==> config.mk <==
export PLATFORM = asap7
export DESIGN_NAME = wb_queue_flat
export DESIGN_NICKNAME = d
export VERILOG_FILES = /design/src/rtl/wb_queue_if.sv /design/src/rtl/wb_queue.sv /design/src/flat_wrapper.sv
export SDC_FILE = /design/constraint.sdc
export NUM_CORES = 1
export LEC_CHECK = 0
export ABC_AREA = 1
export BUFFER_PORTS_ARGS = -buffer_cell BUFx4_ASAP7_75t_R
export CORE_MARGIN = 1.5
export CORE_UTILIZATION = 45
export CORNER = TC
export CTS_BUF_LIST = BUFx4_ASAP7_75t_R
export DETAILED_ROUTE_END_ITERATION = 8
export PLACE_DENSITY = 0.66
export SYNTH_ARGS = -nofsm -noshare
export SYNTH_HDL_FRONTEND = slang
export SYNTH_SLANG_ARGS = --single-unit
==> constraint.sdc <==
# times in ps, capacitances in fF
create_clock -name CLK -period 376 [get_ports CLK]
set_clock_uncertainty 15 [all_clocks]
set_input_delay 75.2 -clock CLK [delete_from_list [all_inputs] [get_ports CLK]]
set_output_delay 75.2 -clock CLK [all_outputs]
set_load 0.5 [all_outputs]
==> src/rtl/wb_queue_if.sv <==
// wb_queue_if: result producers, RegFile write port and optional bypass between execute/memory and RegFile
// Ports (slave = queue side):
//   alu_valid/alu_reg/alu_value -> alu_ready      ALU result offer
//   mem_valid/mem_reg/mem_value -> mem_ready      load result offer (priority over ALU)
//   stall                                         freezes the RegFile write port
//   RegWrite/writeReg/writeValue                  RegFile write port
//   count/full/empty                              occupancy
//   srcA/srcB/ReadA/ReadB -> fwdA/fwdB            operand bypass, only with WB_BYPASS_EN
interface wb_queue_if #(parameter int W = 8, parameter int D = 4, parameter int DEPTH = 4);
  localparam int CW = $clog2(DEPTH) + 1;
  logic alu_valid, alu_ready, mem_valid, mem_ready, stall, RegWrite, full, empty;
  logic [D-1:0] alu_reg, mem_reg, writeReg;
  logic [W-1:0] alu_value, mem_value, writeValue;
  logic [CW-1:0] count;
`ifdef WB_BYPASS_EN
  logic [D-1:0] srcA, srcB;
  logic [W-1:0] ReadA, ReadB, fwdA, fwdB;
  modport slave(input alu_valid, alu_reg, alu_value, mem_valid, mem_reg, mem_value, stall, srcA, srcB, ReadA, ReadB,
                output alu_ready, mem_ready, RegWrite, writeReg, writeValue, count, full, empty, fwdA, fwdB);
  modport master(output alu_valid, alu_reg, alu_value, mem_valid, mem_reg, mem_value, stall, srcA, srcB, ReadA, ReadB,
                 input alu_ready, mem_ready, RegWrite, writeReg, writeValue, count, full, empty, fwdA, fwdB);
`else
  modport slave(input alu_valid, alu_reg, alu_value, mem_valid, mem_reg, mem_value, stall,
                output alu_ready, mem_ready, RegWrite, writeReg, writeValue, count, full, empty);
  modport master(output alu_valid, alu_reg, alu_value, mem_valid, mem_reg, mem_value, stall,
                 input alu_ready, mem_ready, RegWrite, writeReg, writeValue, count, full, empty);
`endif
endinterface

==> src/rtl/wb_queue.sv <==
// wb_queue: in-order writeback FIFO merging ALU and load results onto the RegFile write port
// Ports: CLK clock; Reset synchronous active-high; bus (wb_queue_if.slave) carries the producer
// handshakes, stall, the RegFile write port, occupancy flags and, with macro WB_BYPASS_EN defined,
// the operand bypass (fwdA/fwdB = youngest pending value for srcA/srcB, else ReadA/ReadB).
module wb_queue #(parameter int W = 8, parameter int D = 4, parameter int DEPTH = 4) (
  input logic CLK,
  input logic Reset,
  wb_queue_if.slave bus
);
  localparam int PW = $clog2(DEPTH);
  localparam int CW = PW + 1;
  logic [D-1:0] reg_q [DEPTH];
  logic [W-1:0] val_q [DEPTH];
  logic [PW-1:0] rd_q, rd_d, wr_q, wr_d;
  logic [CW-1:0] cnt_q, cnt_d;
  logic full, empty, push_mem, push_alu, push, pop;
  logic [D-1:0] in_reg;
  logic [W-1:0] in_val;
  // Acceptance ignores a same-cycle pop: a full queue never passes an entry through.
  always_comb begin
    full = cnt_q == CW'(DEPTH);
    empty = cnt_q == '0;
    push_mem = bus.mem_valid & !full & !Reset;
    push_alu = bus.alu_valid & !bus.mem_valid & !full & !Reset;
    push = push_mem | push_alu;
    pop = !empty & !bus.stall & !Reset;
    in_reg = bus.mem_valid ? bus.mem_reg : bus.alu_reg;
    in_val = bus.mem_valid ? bus.mem_value : bus.alu_value;
    wr_d = wr_q + PW'(push);
    rd_d = rd_q + PW'(pop);
    cnt_d = cnt_q + CW'(push) - CW'(pop);
  end
  assign bus.mem_ready = !full & !Reset;
  assign bus.alu_ready = !full & !bus.mem_valid & !Reset;
  assign bus.RegWrite = pop;
  assign bus.writeReg = (empty | Reset) ? '0 : reg_q[rd_q];
  assign bus.writeValue = (empty | Reset) ? '0 : val_q[rd_q];
  assign bus.count = cnt_q;
  assign bus.full = full;
  assign bus.empty = empty;
  always_ff @(posedge CLK) begin
    if (Reset) begin
      rd_q <= '0;
      wr_q <= '0;
      cnt_q <= '0;
    end else begin
      rd_q <= rd_d;
      wr_q <= wr_d;
      cnt_q <= cnt_d;
    end
  end
  always_ff @(posedge CLK) begin
    if (push) begin
      reg_q[wr_q] <= in_reg;
      val_q[wr_q] <= in_val;
    end
  end
`ifdef WB_BYPASS_EN
  logic [W-1:0] fwd_a, fwd_b;
  // Walk oldest to youngest so the last match wins; the head still counts while it is being written.
  always_comb begin
    fwd_a = bus.ReadA;
    fwd_b = bus.ReadB;
    for (int i = 0; i < DEPTH; i++) begin
      if (CW'(i) < cnt_q && reg_q[rd_q + PW'(i)] == bus.srcA) fwd_a = val_q[rd_q + PW'(i)];
      if (CW'(i) < cnt_q && reg_q[rd_q + PW'(i)] == bus.srcB) fwd_b = val_q[rd_q + PW'(i)];
    end
  end
  assign bus.fwdA = Reset ? bus.ReadA : fwd_a;
  assign bus.fwdB = Reset ? bus.ReadB : fwd_b;
`endif
endmodule
==> src/flat_wrapper.sv <==
// flat-port wrapper written by rule: the top's interface ports become plain ports
module wb_queue_flat 
#(parameter int W = 8, parameter int D = 4, parameter int DEPTH = 4)
  (CLK, Reset, bus_alu_valid, bus_alu_reg, bus_alu_value, bus_mem_valid, bus_mem_reg, bus_mem_value, bus_stall, bus_alu_ready, bus_mem_ready, bus_RegWrite, bus_writeReg, bus_writeValue, bus_count, bus_full, bus_empty);
  wb_queue_if #(.W(W), .D(D), .DEPTH(DEPTH)) bus_i ();
  input logic CLK;
  input logic Reset;
  input wire logic [$bits(bus_i.alu_valid)-1:0] bus_alu_valid;
  input wire logic [$bits(bus_i.alu_reg)-1:0] bus_alu_reg;
  input wire logic [$bits(bus_i.alu_value)-1:0] bus_alu_value;
  input wire logic [$bits(bus_i.mem_valid)-1:0] bus_mem_valid;
  input wire logic [$bits(bus_i.mem_reg)-1:0] bus_mem_reg;
  input wire logic [$bits(bus_i.mem_value)-1:0] bus_mem_value;
  input wire logic [$bits(bus_i.stall)-1:0] bus_stall;
  output wire logic [$bits(bus_i.alu_ready)-1:0] bus_alu_ready;
  output wire logic [$bits(bus_i.mem_ready)-1:0] bus_mem_ready;
  output wire logic [$bits(bus_i.RegWrite)-1:0] bus_RegWrite;
  output wire logic [$bits(bus_i.writeReg)-1:0] bus_writeReg;
  output wire logic [$bits(bus_i.writeValue)-1:0] bus_writeValue;
  output wire logic [$bits(bus_i.count)-1:0] bus_count;
  output wire logic [$bits(bus_i.full)-1:0] bus_full;
  output wire logic [$bits(bus_i.empty)-1:0] bus_empty;
  assign bus_i.alu_valid = bus_alu_valid;
  assign bus_i.alu_reg = bus_alu_reg;
  assign bus_i.alu_value = bus_alu_value;
  assign bus_i.mem_valid = bus_mem_valid;
  assign bus_i.mem_reg = bus_mem_reg;
  assign bus_i.mem_value = bus_mem_value;
  assign bus_i.stall = bus_stall;
  assign bus_alu_ready = bus_i.alu_ready;
  assign bus_mem_ready = bus_i.mem_ready;
  assign bus_RegWrite = bus_i.RegWrite;
  assign bus_writeReg = bus_i.writeReg;
  assign bus_writeValue = bus_i.writeValue;
  assign bus_count = bus_i.count;
  assign bus_full = bus_i.full;
  assign bus_empty = bus_i.empty;
  wb_queue #(.W(W), .D(D), .DEPTH(DEPTH)) u_core (.CLK(CLK), .Reset(Reset), .bus(bus_i));
endmodule
==> asap7_excerpts/config.mk <==
# Excerpt of asap7/config.mk
# A value set with ?= is a default, which the design's own settings replace.
export DONT_USE_CELLS          = *x1p*_ASAP7* *xp*_ASAP7*
export DONT_USE_CELLS          += SDF* ICG*
export MIN_ROUTING_LAYER       ?= M2
export MIN_CLK_ROUTING_LAYER   ?= M4
export MAX_ROUTING_LAYER       ?= M7
==> asap7_excerpts/tech.lef <==
# Excerpt of asap7/lef/asap7_tech_1x_201209.lef
LAYER M1
  TYPE ROUTING ;
  DIRECTION VERTICAL ;
  PITCH 0.036 ;
  WIDTH 0.018 ;
END M1
LAYER M2
  TYPE ROUTING ;
  DIRECTION HORIZONTAL ;
  WIDTH 0.018 ;
  PITCH 0.045 0.036 ;
END M2
LAYER M3
  TYPE ROUTING ;
  DIRECTION VERTICAL ;
  PITCH 0.036 ;
  WIDTH 0.018 ;
END M3
LAYER M4
  TYPE ROUTING ;
  DIRECTION HORIZONTAL ;
  PITCH 0.048 ;
  WIDTH 0.024 ;
END M4
LAYER M5
  TYPE ROUTING ;
  DIRECTION VERTICAL ;
  PITCH 0.048 ;
  WIDTH 0.024 ;
END M5
LAYER M6
  TYPE ROUTING ;
  DIRECTION HORIZONTAL ;
  PITCH 0.064 ;
  WIDTH 0.032 ;
END M6
LAYER M7
  TYPE ROUTING ;
  DIRECTION VERTICAL ;
  PITCH 0.064 ;
  WIDTH 0.032 ;
  TYPE ROUTING ;
  DIRECTION VERTICAL ;
END M7
# Excerpt of asap7/lef/asap7sc7p5t_28_R_1x_220121a.lef
SITE asap7sc7p5t
  CLASS CORE ;
  SIZE 0.054 BY 0.270 ;
END asap7sc7p5t
==> asap7_excerpts/setRC.tcl <==
# Excerpt of asap7/setRC.tcl
# kohm/um and fF/um, for estimates until the routed wires are extracted.
set_layer_rc -layer M2 -resistance 4.62311E-02 -capacitance 1.84542E-01
set_layer_rc -layer M3 -resistance 3.63251E-02 -capacitance 1.53955E-01
set_layer_rc -layer M4 -resistance 2.03083E-02 -capacitance 1.89434E-01
set_layer_rc -layer M5 -resistance 1.93005E-02 -capacitance 1.71593E-01
set_layer_rc -layer M6 -resistance 1.18619E-02 -capacitance 1.76146E-01
set_layer_rc -layer M7 -resistance 1.25311E-02 -capacitance 1.47030E-01
set_wire_rc -signal -resistance 3.23151E-02 -capacitance 1.73323E-01
set_wire_rc -clock -resistance 5.13971E-02 -capacitance 1.44549E-01
==> asap7_excerpts/cells.lib <==
/* An excerpt, not the whole library; the values are those that the flow read. Cells: for some kinds
   of gate, the type with the most instances after synthesis of run 1. Some cells of the worst setup
   path after synthesis of run 1 are included. Delay tables are given for some arcs of that path.
   All files have the units and conditions of the first. Other cells, attributes and tables are
   omitted. */
/* asap7/lib/NLDM/asap7sc7p5t_AO_RVT_TT_nldm_211120.lib.gz */
library (asap7sc7p5t_AO_RVT_TT_nldm_211120) {
  delay_model : table_lookup;
  capacitive_load_unit (1,ff);
  leakage_power_unit : "1pW";
  time_unit : "1ps";
  voltage_unit : "1V";
  nom_temperature : 25;
  nom_voltage : 0.7;
  operating_conditions (PVT_0P7V_25C) {
    process : 1;
    temperature : 25;
    voltage : 0.7;
  }
  cell (AO21x1_ASAP7_75t_R) {
    area : 0.08748;
    leakage_power () {
      value : 121.333;
    }
    pin (Y) {
      direction : output;
      function : "(A1 * A2) + (B)";
    }
    pin (A1) {
      direction : input;
      capacitance : 0.556025;
    }
    pin (A2) {
      direction : input;
      capacitance : 0.57002;
    }
    pin (B) {
      direction : input;
      capacitance : 0.570737;
    }
  }
}
/* asap7/lib/NLDM/asap7sc7p5t_INVBUF_RVT_TT_nldm_220122.lib.gz */
library (asap7sc7p5t_INVBUF_RVT_TT_nldm_211120) {
  cell (INVx1_ASAP7_75t_R) {
    area : 0.04374;
    leakage_power () {
      value : 51.1588;
    }
    pin (Y) {
      direction : output;
      function : "!A";
    }
    pin (A) {
      direction : input;
      capacitance : 0.619928;
    }
  }
}
/* asap7/lib/NLDM/asap7sc7p5t_OA_RVT_TT_nldm_211120.lib.gz */
library (asap7sc7p5t_OA_RVT_TT_nldm_211120) {
  lu_table_template (delay_template_7x7_x1) {
    variable_1 : input_net_transition;
    variable_2 : total_output_net_capacitance;
  }
  cell (OAI21x1_ASAP7_75t_R) {
    area : 0.11664;
    leakage_power () {
      value : 140.085;
    }
    pin (Y) {
      direction : output;
      function : "(!A1 * !A2) + (!B)";
      timing () {
        related_pin : "A2";
        timing_sense : negative_unate;
        timing_type : combinational;
        cell_fall (delay_template_7x7_x1) {
          index_1 ("5, 10, 20, 40, 80, 160, 320");
          index_2 ("0.72, 1.44, 2.88, 5.76, 11.52, 23.04, 46.08");
          values ( \
            "7.93771, 10.0274, 14.1564, 22.3488, 38.6922, 71.3622, 136.674", \
            "9.15038, 11.2579, 15.4091, 23.6117, 39.9646, 72.624, 137.934", \
            "11.1191, 13.4981, 17.8524, 26.0543, 42.4635, 75.1129, 140.378", \
            "14.0621, 16.9359, 21.9755, 30.9006, 47.2554, 79.7916, 145.194", \
            "17.9028, 21.7487, 28.0838, 38.6772, 56.7831, 89.4328, 155.082", \
            "22.6691, 27.8013, 36.4449, 50.1675, 72.1214, 108.749, 174.267", \
            "28.2211, 35.3071, 47.0391, 65.5644, 94.2023, 138.655, 212.516" \
          );
        }
      }
    }
    pin (A1) {
      direction : input;
      capacitance : 1.1124;
    }
    pin (A2) {
      direction : input;
      capacitance : 0.952497;
    }
    pin (B) {
      direction : input;
      capacitance : 1.25069;
    }
  }
}
/* asap7/lib/NLDM/asap7sc7p5t_SEQ_RVT_TT_nldm_220123.lib */
library (asap7sc7p5t_SEQ_RVT_TT_nldm_220123) {
  lu_table_template (delay_template_7x7) {
    variable_1 : input_net_transition;
    variable_2 : total_output_net_capacitance;
  }
  cell (DFFHQNx1_ASAP7_75t_R) {
    area : 0.2916;
    leakage_power () {
      value : 229.737;
    }
    pin (QN) {
      direction : output;
      function : "IQN";
      timing () {
        related_pin : "CLK";
        timing_sense : non_unate;
        timing_type : rising_edge;
        cell_rise (delay_template_7x7) {
          index_1 ("5, 10, 20, 40, 80, 160, 320");
          index_2 ("0.72, 1.44, 2.88, 5.76, 11.52, 23.04, 46.08");
          values ( \
            "46.8856, 51.7585, 59.6949, 73.0025, 96.6372, 142.289, 233.065", \
            "48.6113, 53.4897, 61.4278, 74.7336, 98.3684, 144.016, 234.801", \
            "51.8696, 56.7494, 64.6866, 77.9935, 101.628, 147.28, 238.056", \
            "57.2704, 62.1524, 70.0953, 83.3979, 107.046, 152.682, 243.462", \
            "64.7174, 69.5804, 77.5282, 90.8352, 114.478, 160.117, 250.894", \
            "74.8327, 79.7006, 87.6505, 100.964, 124.6, 170.263, 261.046", \
            "88.0252, 92.9301, 100.866, 114.184, 137.832, 183.475, 274.383" \
          );
        }
      }
    }
    pin (CLK) {
      direction : input;
      capacitance : 0.474736;
    }
    pin (D) {
      direction : input;
      capacitance : 0.558822;
    }
    ff (IQN,IQNN) {
      clocked_on : "CLK";
      next_state : "!D";
    }
  }
}
/* asap7/lib/NLDM/asap7sc7p5t_SIMPLE_RVT_TT_nldm_211120.lib.gz */
library (asap7sc7p5t_SIMPLE_RVT_TT_nldm_211120) {
  lu_table_template (delay_template_7x7_x1) {
    variable_1 : input_net_transition;
    variable_2 : total_output_net_capacitance;
  }
  cell (NAND2x1_ASAP7_75t_R) {
    area : 0.08748;
    leakage_power () {
      value : 91.2355;
    }
    pin (Y) {
      direction : output;
      function : "(!A) + (!B)";
      timing () {
        related_pin : "B";
        timing_sense : negative_unate;
        timing_type : combinational;
        cell_fall (delay_template_7x7_x1) {
          index_1 ("5, 10, 20, 40, 80, 160, 320");
          index_2 ("0.72, 1.44, 2.88, 5.76, 11.52, 23.04, 46.08");
          values ( \
            "6.5223, 8.65977, 12.8212, 21.0656, 37.5115, 70.413, 136.198", \
            "8.14373, 10.2745, 14.4145, 22.6994, 39.1016, 72.107, 137.834", \
            "10.2158, 13.1088, 17.7457, 25.9856, 42.3784, 75.3163, 141.036", \
            "12.9037, 16.8992, 23.1671, 32.7547, 49.335, 82.1571, 147.899", \
            "15.9811, 21.3879, 30.0204, 43.0511, 62.8081, 95.4389, 161.352", \
            "19.2702, 26.6206, 38.4652, 56.308, 82.4591, 122.475, 188.335", \
            "21.6028, 31.7518, 47.6553, 72.2157, 108.6, 161.703, 241.635" \
          );
        }
      }
    }
    pin (A) {
      direction : input;
      capacitance : 0.990183;
    }
    pin (B) {
      direction : input;
      capacitance : 0.990331;
    }
  }
}
Word level (Yosys, flattened, before mapping)
Memory sizes are Yosys's and may differ from the RTL's. A register that Yosys moved wholly into a read port is not among the register bits.
Cells that the tools add are included.

cells by class
  reduce and logical (&&, ||, !) cells = 6
  muxes and demuxes = 8
  bitwise gates (word level) = 12
  add/subtract/negate cells = 4
  eq/ne operators = 1

operators by type and width
  operator            count
  $mux 8              2
  $and 1x1->1         10
  $mux 4              2
  $logic_not 1->1     5
  $add 2x1->2         2
  $mux 2              2
  $add 3x1->3         1
  $eq 3x3->1 const B  1
  $logic_not 3->1     1
  $sub 3x1->3         1
  $mux 1              2
  $or 1x1->1          2

word-level totals
  bits in registers = 7
  output and inout port bits = 20
  memory bits (writable) = 48
  memories = 2

memories
  memory        depth  width  read ports  clocked after Yosys merged registers in  write ports  line            source
  u_core.val_q  4      8      1           1                                        1            wb_queue.sv:13  logic [W-1:0] val_q [DEPTH];
  u_core.reg_q  4      4      1           1                                        1            wb_queue.sv:12  logic [D-1:0] reg_q [DEPTH];

Logic depth before layout (Yosys ltp)
Gate-level depths: netlist of run 1.

  word-level depth = 7
  depth in mapped cells = 8
  gate-level depth less buffers = 7

Least setup slack after synthesis of run 1
Ideal clock, no wire load.

  path kind = reg-to-reg
  start = register u_core.cnt_q[1], in the netlist u_core.bus.count[1]
  end = memory u_core.val_q[1][0]
  stages on the path, launching flop included = 8
  arrival time = 261.3 ps
  buffers on the path = 1
  slack = 79.1 ps
  cells stage by stage = DFFHQNx1 > NAND2x1 > OAI21x1 > NOR2x2 > NAND2x2 > BUFx4f > OAI21x1 > NAND2x1

between the ends
  word-level cells in the longest chain between the ends = 7

RTL lines
  item                                         line                            source
  from (decl)                                  wb_queue.sv:15                  logic [CW-1:0] cnt_q, cnt_d;
  from (signal assigned)                       wb_queue.sv:49                  cnt_q <= cnt_d;
  $eq 3x3->1 *                                 wb_queue.sv:21                  full = cnt_q == CW'(DEPTH);
  $logic_not 1->1 *                            wb_queue.sv:23, wb_queue.sv:24
  $and 1x1->1 (on tied branches) (2 in a row)  wb_queue.sv:23, wb_queue.sv:24
  $or 1x1->1 *                                 wb_queue.sv:25                  push = push_mem | push_alu;
  $mux 1 *                                     wb_queue.sv:53                  if (push) begin
  $mux 1 (not written as such) *               wb_queue.sv:55                  val_q[wr_q] <= in_val;
  to (decl)                                    wb_queue.sv:13

Mark *: on every way between the ends. The rest lies on a longest branch, timed or not.

Use of the excerpt's cells after synthesis of run 1
cells by type
  library cell      count  total area (um^2)
  INVx1             63     2.756
  AO21x1            60     5.249
  DFFHQNx1          55     16.038
  OAI21x1           54     6.299
  NAND2x1           52     4.549
  other types (18)  132    16.315
  all cells         416    51.205

Worst setup path after synthesis of run 1, arc by arc
Ideal clock, no wire load.

launch
  path kind = reg-to-reg
  launch clock arrival = 0.0 ps

arc by arc
  library cell  arc      edge in and out  input slew (ps)  load (fF)  arc delay (ps)  arrival at the output (ps)
  DFFHQNx1      CLK->QN  rise->rise       0.0              6.60       74.7            74.7
  NAND2x1       B->Y     rise->fall       67.7             1.97       22.9            97.6
  OAI21x1       A2->Y    fall->rise       27.8             6.32       38.3            135.9
  NOR2x2        B->Y     rise->fall       62.2             5.89       31.6            167.5
  NAND2x2       B->Y     fall->rise       34.6             7.79       32.3            199.8
  BUFx4f        A->Y     rise->rise       44.2             9.52       34.7            234.5
  OAI21x1       A2->Y    rise->fall       25.5             0.95       12.7            247.2
  NAND2x1       A->Y     fall->rise       17.1             0.56       14.0            261.3

at the end point
  arrival time = 261.3 ps
  required time = 340.4 ps
  slack = 79.1 ps

==> run metrics, run 1 <==
worst slew slack as a fraction of its limit 29.4%; Yosys warnings 1; first drt pass iteration count 3; hold_ws 20.2 ps; area of the core region 112 µm²; number of inserted filler cells in the final layout 599; final standard cell area without fillers 58.5 µm²; CTS Hold Buffers Added 0; global-route wire length before repair ~1600 µm; synthesized netlist net count 446; post-synthesis to final-layout area growth 14.3%; Total Die Area 187 µm²; Vias per Instance 6.41; peak fanout along the critical path 13; post-detailed-placement cell area 57.2 µm²; height of the chip between 10 and 15 µm; Final Wtd Congestion ~0.50; crit path DAT around 270 ps; leading cell types in the layout, fill and taps excluded INVx1, AO21x1, OAI21x1; ratio of total power to cell area 13800 nW/µm²; count of clock tree sinks 55; site row count 39; pin count of the biggest net entering global routing 50; Setup CP Type reg2out; CTS H-Tree Depth 2; Final min period about 360 ps; final cell count without fillers about 540; starting utilization of the core area 45.7%; final critical-path share of the clock period 96.4%; Leak Pwr slightly below 50 nW; Layout Utilization 52.3%; endpoints failing hold 0; CTS Buffer Depth 2; Antenna Violating Nets Remaining 0; I/O pin cnt 49; total clock buffers created by CTS 5; VDD IR max slightly above 0.006 V; Worst Reg2Reg Path Length in Cells 8; gr ovfl total 0; final sum of negative setup slack 0 ps; sum of routed wire segments on M2 around 390 µm; width of the die around 14 µm; gr usage total 6.66%; actual transition at the worst max-transition pin between 200 and 250 ps; M3 wire len about 490 µm; setup repair after global routing missed its margin no; Finish-stage setup viols 0; number of placed instances, taps included about 520; type of element capturing the critical path primary output; number of nets in the layout between 400 and 500; DRC violations left 0; total wire length approximately 990 µm; DR vias between 3000 and 4000; max_cap viols 0; highest achievable clock rate around 2800 MHz; Port Buffer Count 48; Worst Hold Path Cells 2; Worst-path clk slew 31 ps; Final Slew Violations 0; detailed placer's ending HPWL about 650 µm; fraction of layout cells with a size suffix above 1 21.8%; most common cell after layout, fill and taps aside INVx1; count of mapped cells out of synthesis around 420; kind of launch point of the worst setup path flip-flop; endpoint required time on the critical path between 200 and 300 ps; flip-flop and latch count after synthesis 55; clock tree from TritonCTS built; netlist area before placement slightly above 50 µm²; clock network latency to the later pin of the worst-skew pair about 60 ps; Initial DRC Count 65; Worst Setup Slack, final approximately 14 ps; share of flip-flops with an asynchronous set or reset after synthesis 0%; prevailing post-synth register cell DFFHQNx1; number of unique standard cell types used by synthesis 23; register area share after synthesis between 30% and 40%; post-place setup slack just over 50 ps; status finished, final reports clean; amount of wire on M4 after detailed routing about 69 µm; buffer type at the clock tree root BUFx4; final routed wire length divided by cell count about 1.8 µm; type of the worst min-delay path in2reg; Syn Area/Cell roughly 0.12 µm²; number of global-route vias before repair about 3300; final antenna diode count 0; power consumption between 0.8 and 0.9 mW
## repair_timing
| action | CTS | global route |
|---|---|---|
| pin swaps | 0 | 0 |
| setup endpoints to repair | 1 | 1 |
| setup buffers | 0 | 6 |
| gates resized for setup | 2 | 1 |
## cell type report
class	count	area [µm²]	share of cell area (%)
clock buffer	5	0.510	0.872
clock inverter	3	0.190	0.324
inverter	64	2.86	4.88
multi-input combinational	266	29.8	50.9
sequential	55	16.1	27.5
tap	78	2.27	3.89
timing repair buffer	65	6.85	11.7
## power by group
part           internal (mW)  switching [mW]  leakage, nW  total, mW
clock network         0.0269          0.0556        0.776     0.0825
logic                  0.168           0.209         35.1      0.378
registers              0.305          0.0423         12.6      0.347
## layer usage
layer / track usage, % / vias up / part of all wire [%]
M7: 0 / - / 0
M6: 0 / 0 / 0
M5: 1.57 / 0 / 3.0
M4: 1.92 / 36 / 7.0
M3: 13.5 / 126 / 50
M2: 15.3 / 1851 / 40
M1: - / 1422 / -
## worst paths after layout
path / start / endpoint / slack, ps
max: u_core.rd_q[1] / bus_writeValue[4] / 14
max reg2reg: u_core.bus.count[0] / u_core.val_q[3][5] / 61
min: Reset / u_core.rd_q[1] / 20
min reg2reg: u_core.reg_q[3][0] / u_core.reg_q[3][0] / 47
## synth_stat cells (3+ instances only)
library cell   n  area share (%)
BUFx4f         3            0.68
BUFx2         21             3.0
NOR2x1         8             1.4
AOI21x1       15             3.4
DFFHQNx1      55              31
OA21x2         3            0.60
OAI21x1       54              12
BUFx3          5            0.85
NAND2x1       52             8.9
AND2x2        12             2.1
AO21x1        60              10
NAND3x1       50              16
INVx1         63             5.4
## worst max-delay path: stages, from the launching register on
cell	delay (ps)
DFFHQNx1	60
INVx1	48
AO21x1	37
AO21x1	25
AOI21x1	13
BUFx4	26
## state kept, by name, indices dropped and copies added (netlist names)
name and flops:
u_core.val_q 32, u_core.wr_q 2, u_core.rd_q 2, u_core.reg_q 16, u_core.bus.count 3
## kinds of logic after synthesis
family / share of synthesized area, %
xor gates and xnor gates: 0.626
buffers and inverters: 10.6
AOI/OAI and AO/OA: 27.0
DFF: 31.3
and+or+nand+nor: 30.0
adders and majority gates: 0.399
No activity file was read; power rests on OpenSTA's default activity.
==> run 2: changes to the inputs <==
==> constraint.sdc (replaced) <==
# times in ps, capacitances in fF
create_clock -name CLK -period 405 [get_ports CLK]
set_clock_uncertainty 15 [all_clocks]
set_input_delay 81 -clock CLK [delete_from_list [all_inputs] [get_ports CLK]]
set_output_delay 81 -clock CLK [all_outputs]
set_load 0.5 [all_outputs]
==> run 2 against run 1 <==
Effect of this change:
- total power is 8.1% lower
- sequential cell count unchanged
- core utilization is 0.52 points lower
- via count increased by 0.47%
- worst hold slack improved by 7.9 ps
- register-to-register slack gained 37 ps
- non-clock buffer count down 4
- combinational power shrank 8.5%
- die area is the same
- setup slack improved by 24 ps
- largest power group unchanged
==> run metrics, run 2 (synthesis gave the netlist of run 1 again) <==
height of the chip approximately 14 µm; flip-flop count of the largest register, all copies and words added 32; DRC violations left 0; r2r endpoint u_core.val_q[3][3]; kind of launch point of the worst setup path flip-flop; clock network latency to the later pin of the worst-skew pair 59 ps; Antenna Violating Nets Remaining 0; clock tree from TritonCTS built; post-place setup slack roughly 53 ps; sum of routed wire segments on M2 390 µm; Total Die Area about 190 µm²; setup repair after global routing missed its margin no; CTS Hold Buffers Added 0; site row count 39; CTS Buffer Depth 2; width of the die around 14 µm; type of element capturing the critical path primary output; Worst Setup Slack, final around 37 ps; Leak Pwr between 40 and 50 nW; DR vias 3451; M3 wire len slightly below 500 µm; launch point of the worst path u_core.rd_q[1]; pin count of the biggest net entering global routing 50; area of the core region ~110 µm²; Worst Hold Path Cells 2; area taken by flip-flops and latches between 15 and 20 µm²; WHS Endpoint u_core.rd_q[1]; VDD IR max approximately 0.0054 V; gr ovfl total 0; endpoints failing hold 0; final cell count without fillers 531; first drt pass iteration count 2; crit path DAT around 270 ps; global-route wire length before repair 1610 µm; total wire length 980 µm; number of nets in the layout a little under 500; fraction of layout cells with a size suffix above 1 between 20% and 30%; highest achievable clock rate between 2000 and 3000 MHz; type of the worst min-delay path in2reg; post-synthesis to final-layout area growth 13.2%; area occupied by multi-input gates approximately 30 µm²; number of placed instances, taps included 523; Port Buffer Count 48; number of setup buffers added after CTS 0; max_cap viols 0; worst slew slack as a fraction of its limit roughly 29%; Final min period around 370 ps; total clock buffers created by CTS 5; post_cts resized 0; endpoint required time on the critical path roughly 300 ps; Worst Reg2Reg Path Length in Cells 8; final critical-path share of the clock period between 90% and 100%; number of global-route vias before repair 3363; Final Slew Violations 0; Worst-path clk slew 29 ps; gr usage total around 6.7%; amount of wire on M4 after detailed routing between 60 and 70 µm; Setup CP Type reg2out; I/O pin cnt around 50; Layout Utilization 51.7%; starting utilization of the core area 45.7%; actual transition at the worst max-transition pin roughly 230 ps; register bank with the most flops u_core.val_q; final sum of negative setup slack 0 ps; post-detailed-placement cell area 57.2 µm²; count of clock tree sinks 55; final standard cell area without fillers 58.0 µm²; power consumption 0.742 mW; status finished, final reports clean; leading cell types in the layout, fill and taps excluded INVx1, AO21x1, OAI21x1, DFFHQNx1, BUFx4; buffer type at the clock tree root BUFx4; final antenna diode count 0; worst reg2reg setup slack between 90 and 100 ps; CTS H-Tree Depth 2; Reg-to-Reg Start u_core.bus.count[1]; final routed wire length divided by cell count 1.85 µm; Initial DRC Count between 60 and 70; number of inserted filler cells in the final layout ~630; critical hold path startpoint Reset; detailed placer's ending HPWL 655 µm; top sig layer M5; Final Wtd Congestion about 0.5; hold_ws ~28 ps; ratio of total power to cell area approximately 13000 nW/µm²; Finish-stage setup viols 0; peak fanout along the critical path 13; Vias per Instance between 6 and 7; most common cell after layout, fill and taps aside INVx1
==> run 2: cell types whose count changed in the layout (fill, tap and decap cells not counted) <==
cell      delta
NAND2x2      -1
NAND2x1      +1
INVx2        -2
DFFHQNx1     +2
BUFx10       -1
INVx4        +1
DFFHQNx2     -2
BUFx3        -3
==> run 2: how the worst max path moves through the flow <==
stage	end	slack [ps]
2_1_floorplan	u_core.bus.count[1]	106
3_3_place_gp	bus_writeReg[1]	54
3_5_place_dp	bus_writeValue[0]	53
4_1_cts	bus_RegWrite	0.2
5_1_grt	bus_writeValue[0]	24
6_report	bus_writeValue[6]	37
==> run 2: area by class of cell <==
| cell class | count | area share [%] |
|---|---|---|
| clock inverter | 2 | 0.277 |
| sequential | 55 | 27.7 |
| multi-input combinational | 266 | 51.3 |
| timing repair buffer | 61 | 11.0 |
| inverter | 64 | 4.93 |
| clock buffer | 5 | 0.881 |
| tap | 78 | 3.92 |
==> run 2: metal layers <==
metal	up-vias	track usage, %
M7	-	0
M4	38	2.05
M3	110	13.6
M6	0	0
M5	0	1.57
M1	1413	-
M2	1890	15.2
==> run 2: report_power, final <==
part           leakage, nW  total, mW  switching (mW)  internal (mW)
logic                 34.0      0.346           0.195          0.151
clock network        0.776     0.0769          0.0519         0.0249
registers             12.5      0.318          0.0363          0.282
total                 47.3      0.742           0.283          0.458
==> run 2: worst max-delay path, cell delays in order (launching register included) <==
cell and delay [ps]:
DFFHQNx1 60, INVx1 51, AO21x1 37, AO21x1 24, AOI21x1 13, BUFx4 26
==> run 3: changes to the inputs <==
--- a/config.mk
+++ b/config.mk
@@ -6,7 +6,8 @@
 export NUM_CORES = 1
 export LEC_CHECK = 0
 export ABC_AREA = 1
-export BUFFER_PORTS_ARGS = -buffer_cell BUFx4_ASAP7_75t_R
+export BUFFER_PORTS_ARGS = -buffer_cell BUFx3_ASAP7_75t_R
+export CAP_MARGIN = 10
 export CORE_MARGIN = 1.5
 export CORE_UTILIZATION = 45
 export CORNER = TC
==> run 3 against run 2 <==
Effect of this change:
- total power down 1.2%
- wire length down 0.10%
- clock power down 3%
- maximum frequency down 0.96%
- core utilization down 0.75 points
- combinational power down 3%
- first-iteration DRC count up 8.7%
- sequential power up 1%
- worst hold slack worse by 6.0 ps
- critical endpoint unchanged
- largest power group unchanged
- highest routed layer unchanged
==> run metrics, run 3 (synthesis gave the netlist of run 1 again) <==
Worst Hold Path Cells 2; global-route track usage on M3 between 10% and 20%; flip-flop count of the largest register, all copies and words added 32; power consumption about 0.73 mW; Total Die Area around 190 µm²; site row count 39; combinational power share between 40% and 50%; register bank with the most flops u_core.val_q; Vias per Instance about 6.6; number of inserted filler cells in the final layout approximately 600; post_cts resized 0; post-place setup slack between 60 and 70 ps; Initial DRC Count 75; DR vias roughly 3500; worst reg2reg setup slack around 63 ps; Setup CP Type reg2out; type of element capturing the critical path primary output; width of the die approximately 14 µm; crit path DAT about 280 ps; part of the power in registers approximately 44%; Antenna Violating Nets Remaining 0; worst slew slack as a fraction of its limit 23.6%; Worst Reg2Reg Path Length in Cells 7; final critical-path share of the clock period 91.7%; Reg-to-Reg Start u_core.bus.count[1]; max_cap viols 0; actual transition at the worst max-transition pin roughly 240 ps; global-route wire length before repair between 1500 and 2000 µm; net switching share of the total power a little under two fifths; Port Buffer Count between 40 and 50; DRC violations left 0; Leak Pwr roughly 46 nW; VDD IR max slightly below 0.006 V; leading cell types in the layout, fill and taps excluded INVx1, AO21x1, OAI21x1, BUFx3, DFFHQNx1; area taken by flip-flops and latches 16.1 µm²; area occupied by multi-input gates between 20 and 30 µm²; Finish-stage setup viols 0; Worst-path clk slew approximately 29 ps; detailed placer's ending HPWL about 650 µm; kind of launch point of the worst setup path flip-flop; clock network latency to the later pin of the worst-skew pair about 59 ps; clock tree from TritonCTS built; final antenna diode count 0; height of the chip 13.7 µm; setup repair after global routing missed its margin no; clock network power share between 10 and 15%; final sum of negative setup slack 0 ps; number of nets in the layout around 480; Int Power roughly 0.45 mW; layer with the highest usage after global routing M2; global-route M2 utilization 14.8%; most common cell after layout, fill and taps aside INVx1; Final Wtd Congestion just over 0.5; buffer type at the clock tree root BUFx4; final routed wire length divided by cell count around 1.9 µm; critical hold path startpoint Reset; number of global-route vias before repair approximately 3400; r2r endpoint u_core.val_q[3][5]; I/O pin cnt 49; highest achievable clock rate 2690 MHz; peak fanout along the critical path 6; endpoint required time on the critical path roughly 310 ps; CTS H-Tree Depth 2; status finished, final reports clean; WHS Endpoint u_core.rd_q[1]; total wire length 979 µm; fraction of layout cells with a size suffix above 1 between 10% and 20%; count of clock tree sinks between 50 and 60; CTS Buffer Depth 2; pin count of the biggest net entering global routing 50; gr usage total under 10%; area of the core region 112 µm²; Worst Setup Slack, final approximately 34 ps; starting utilization of the core area ~46%; total clock buffers created by CTS 5; Final Slew Violations 0; fraction of M4 tracks used by global routing around 1.8%; reported net switching power between 0.2 and 0.3 mW; endpoints failing hold 0; Final min period 371 ps; first drt pass iteration count 3; type of the worst min-delay path in2reg; gr ovfl total 0; post-synthesis to final-layout area growth 11.5%; ratio of total power to cell area ~13000 nW/µm²
==> run 3: changes by cell type in the layout (fill, tap and decap cells not counted), sizes merged <==
| cell | delta |
|---|---|
| INV | -2 |
==> run 3: how the worst max path moves through the flow <==
stage / cells after the start / slack [ps] / startpoint / endpoint
6_report: 5 / 34 / u_core.bus.count[2] / bus_writeValue[6]
5_1_grt: 5 / 21 / u_core.bus.count[2] / bus_writeValue[6]
4_1_cts: 5 / 33 / u_core.bus.count[2] / bus_writeValue[6]
3_5_place_dp: 8 / 63 / Reset / u_core.val_q[3][7]
3_3_place_gp: 8 / 67 / Reset / u_core.reg_q[3][1]
2_1_floorplan: 7 / 106 / Reset / u_core.bus.count[1]
==> run 3: metal layers <==
metal / vias up / routed length (µm)
M1: 1410 / -
M2: 1953 / 403
M3: 101 / 487
M4: 34 / 54
M5: 0 / 34
M6: 0 / 0
M7: - / 0
==> run 3: stage by stage <==
| step | std cells | utilization (%) | hold WS, ps | cell area [µm²] |
|---|---|---|---|---|
| after floorplan | 416 | - | 46.4 | 51.2 |
| after global placement | 522 | 50.3 | 47.9 | 56.4 |
| after detailed placement | 522 | 50.3 | 47.9 | 56.4 |
| after CTS | 529 | 51.0 | 21.5 | 57.1 |
| after global routing | 529 | 51.0 | 21.1 | 57.1 |
| final | 529 | 51.0 | 22.0 | 57.1 |
==> run 3: layout make-up <==
type,instances,share of cell area (%)
Multi-Input combinational cell,266,52.0
Sequential cell,55,28.1
Inverter,64,5.00
Clock buffer,6,1.07
Tap cell,78,3.98
Timing Repair Buffer,60,9.80
==> run 3: worst max-delay path, stage by stage, from the launching register on <==
cell      delay [ps]
DFFHQNx1          81
NAND2x1           40
OAI21x1           26
BUFx6f            29
AOI21x1           17
BUFx3             19
==> run 3: power groups by stage <==
| stage | combinational (mW) | sequential, mW | clock [mW] |
|---|---|---|---|
| 3_3_place_gp | 0.332 | 0.331 | 0 |
| 5_1_grt | 0.357 | 0.327 | 0.0800 |
| 4_1_cts | 0.339 | 0.323 | 0.0760 |
| 2_1_floorplan | 0.287 | 0.323 | 0 |
| 6_report | 0.336 | 0.322 | 0.0749 |
| 3_5_place_dp | 0.335 | 0.331 | 0 |
==> run 3: repair_timing <==
item | 4_1_cts | 5_1_grt
setup buffers | 1 | 0
hold endpoints to repair | 0 | 0
hold buffers | 0 | 0
endpoints found under the setup margin | 1 | 0
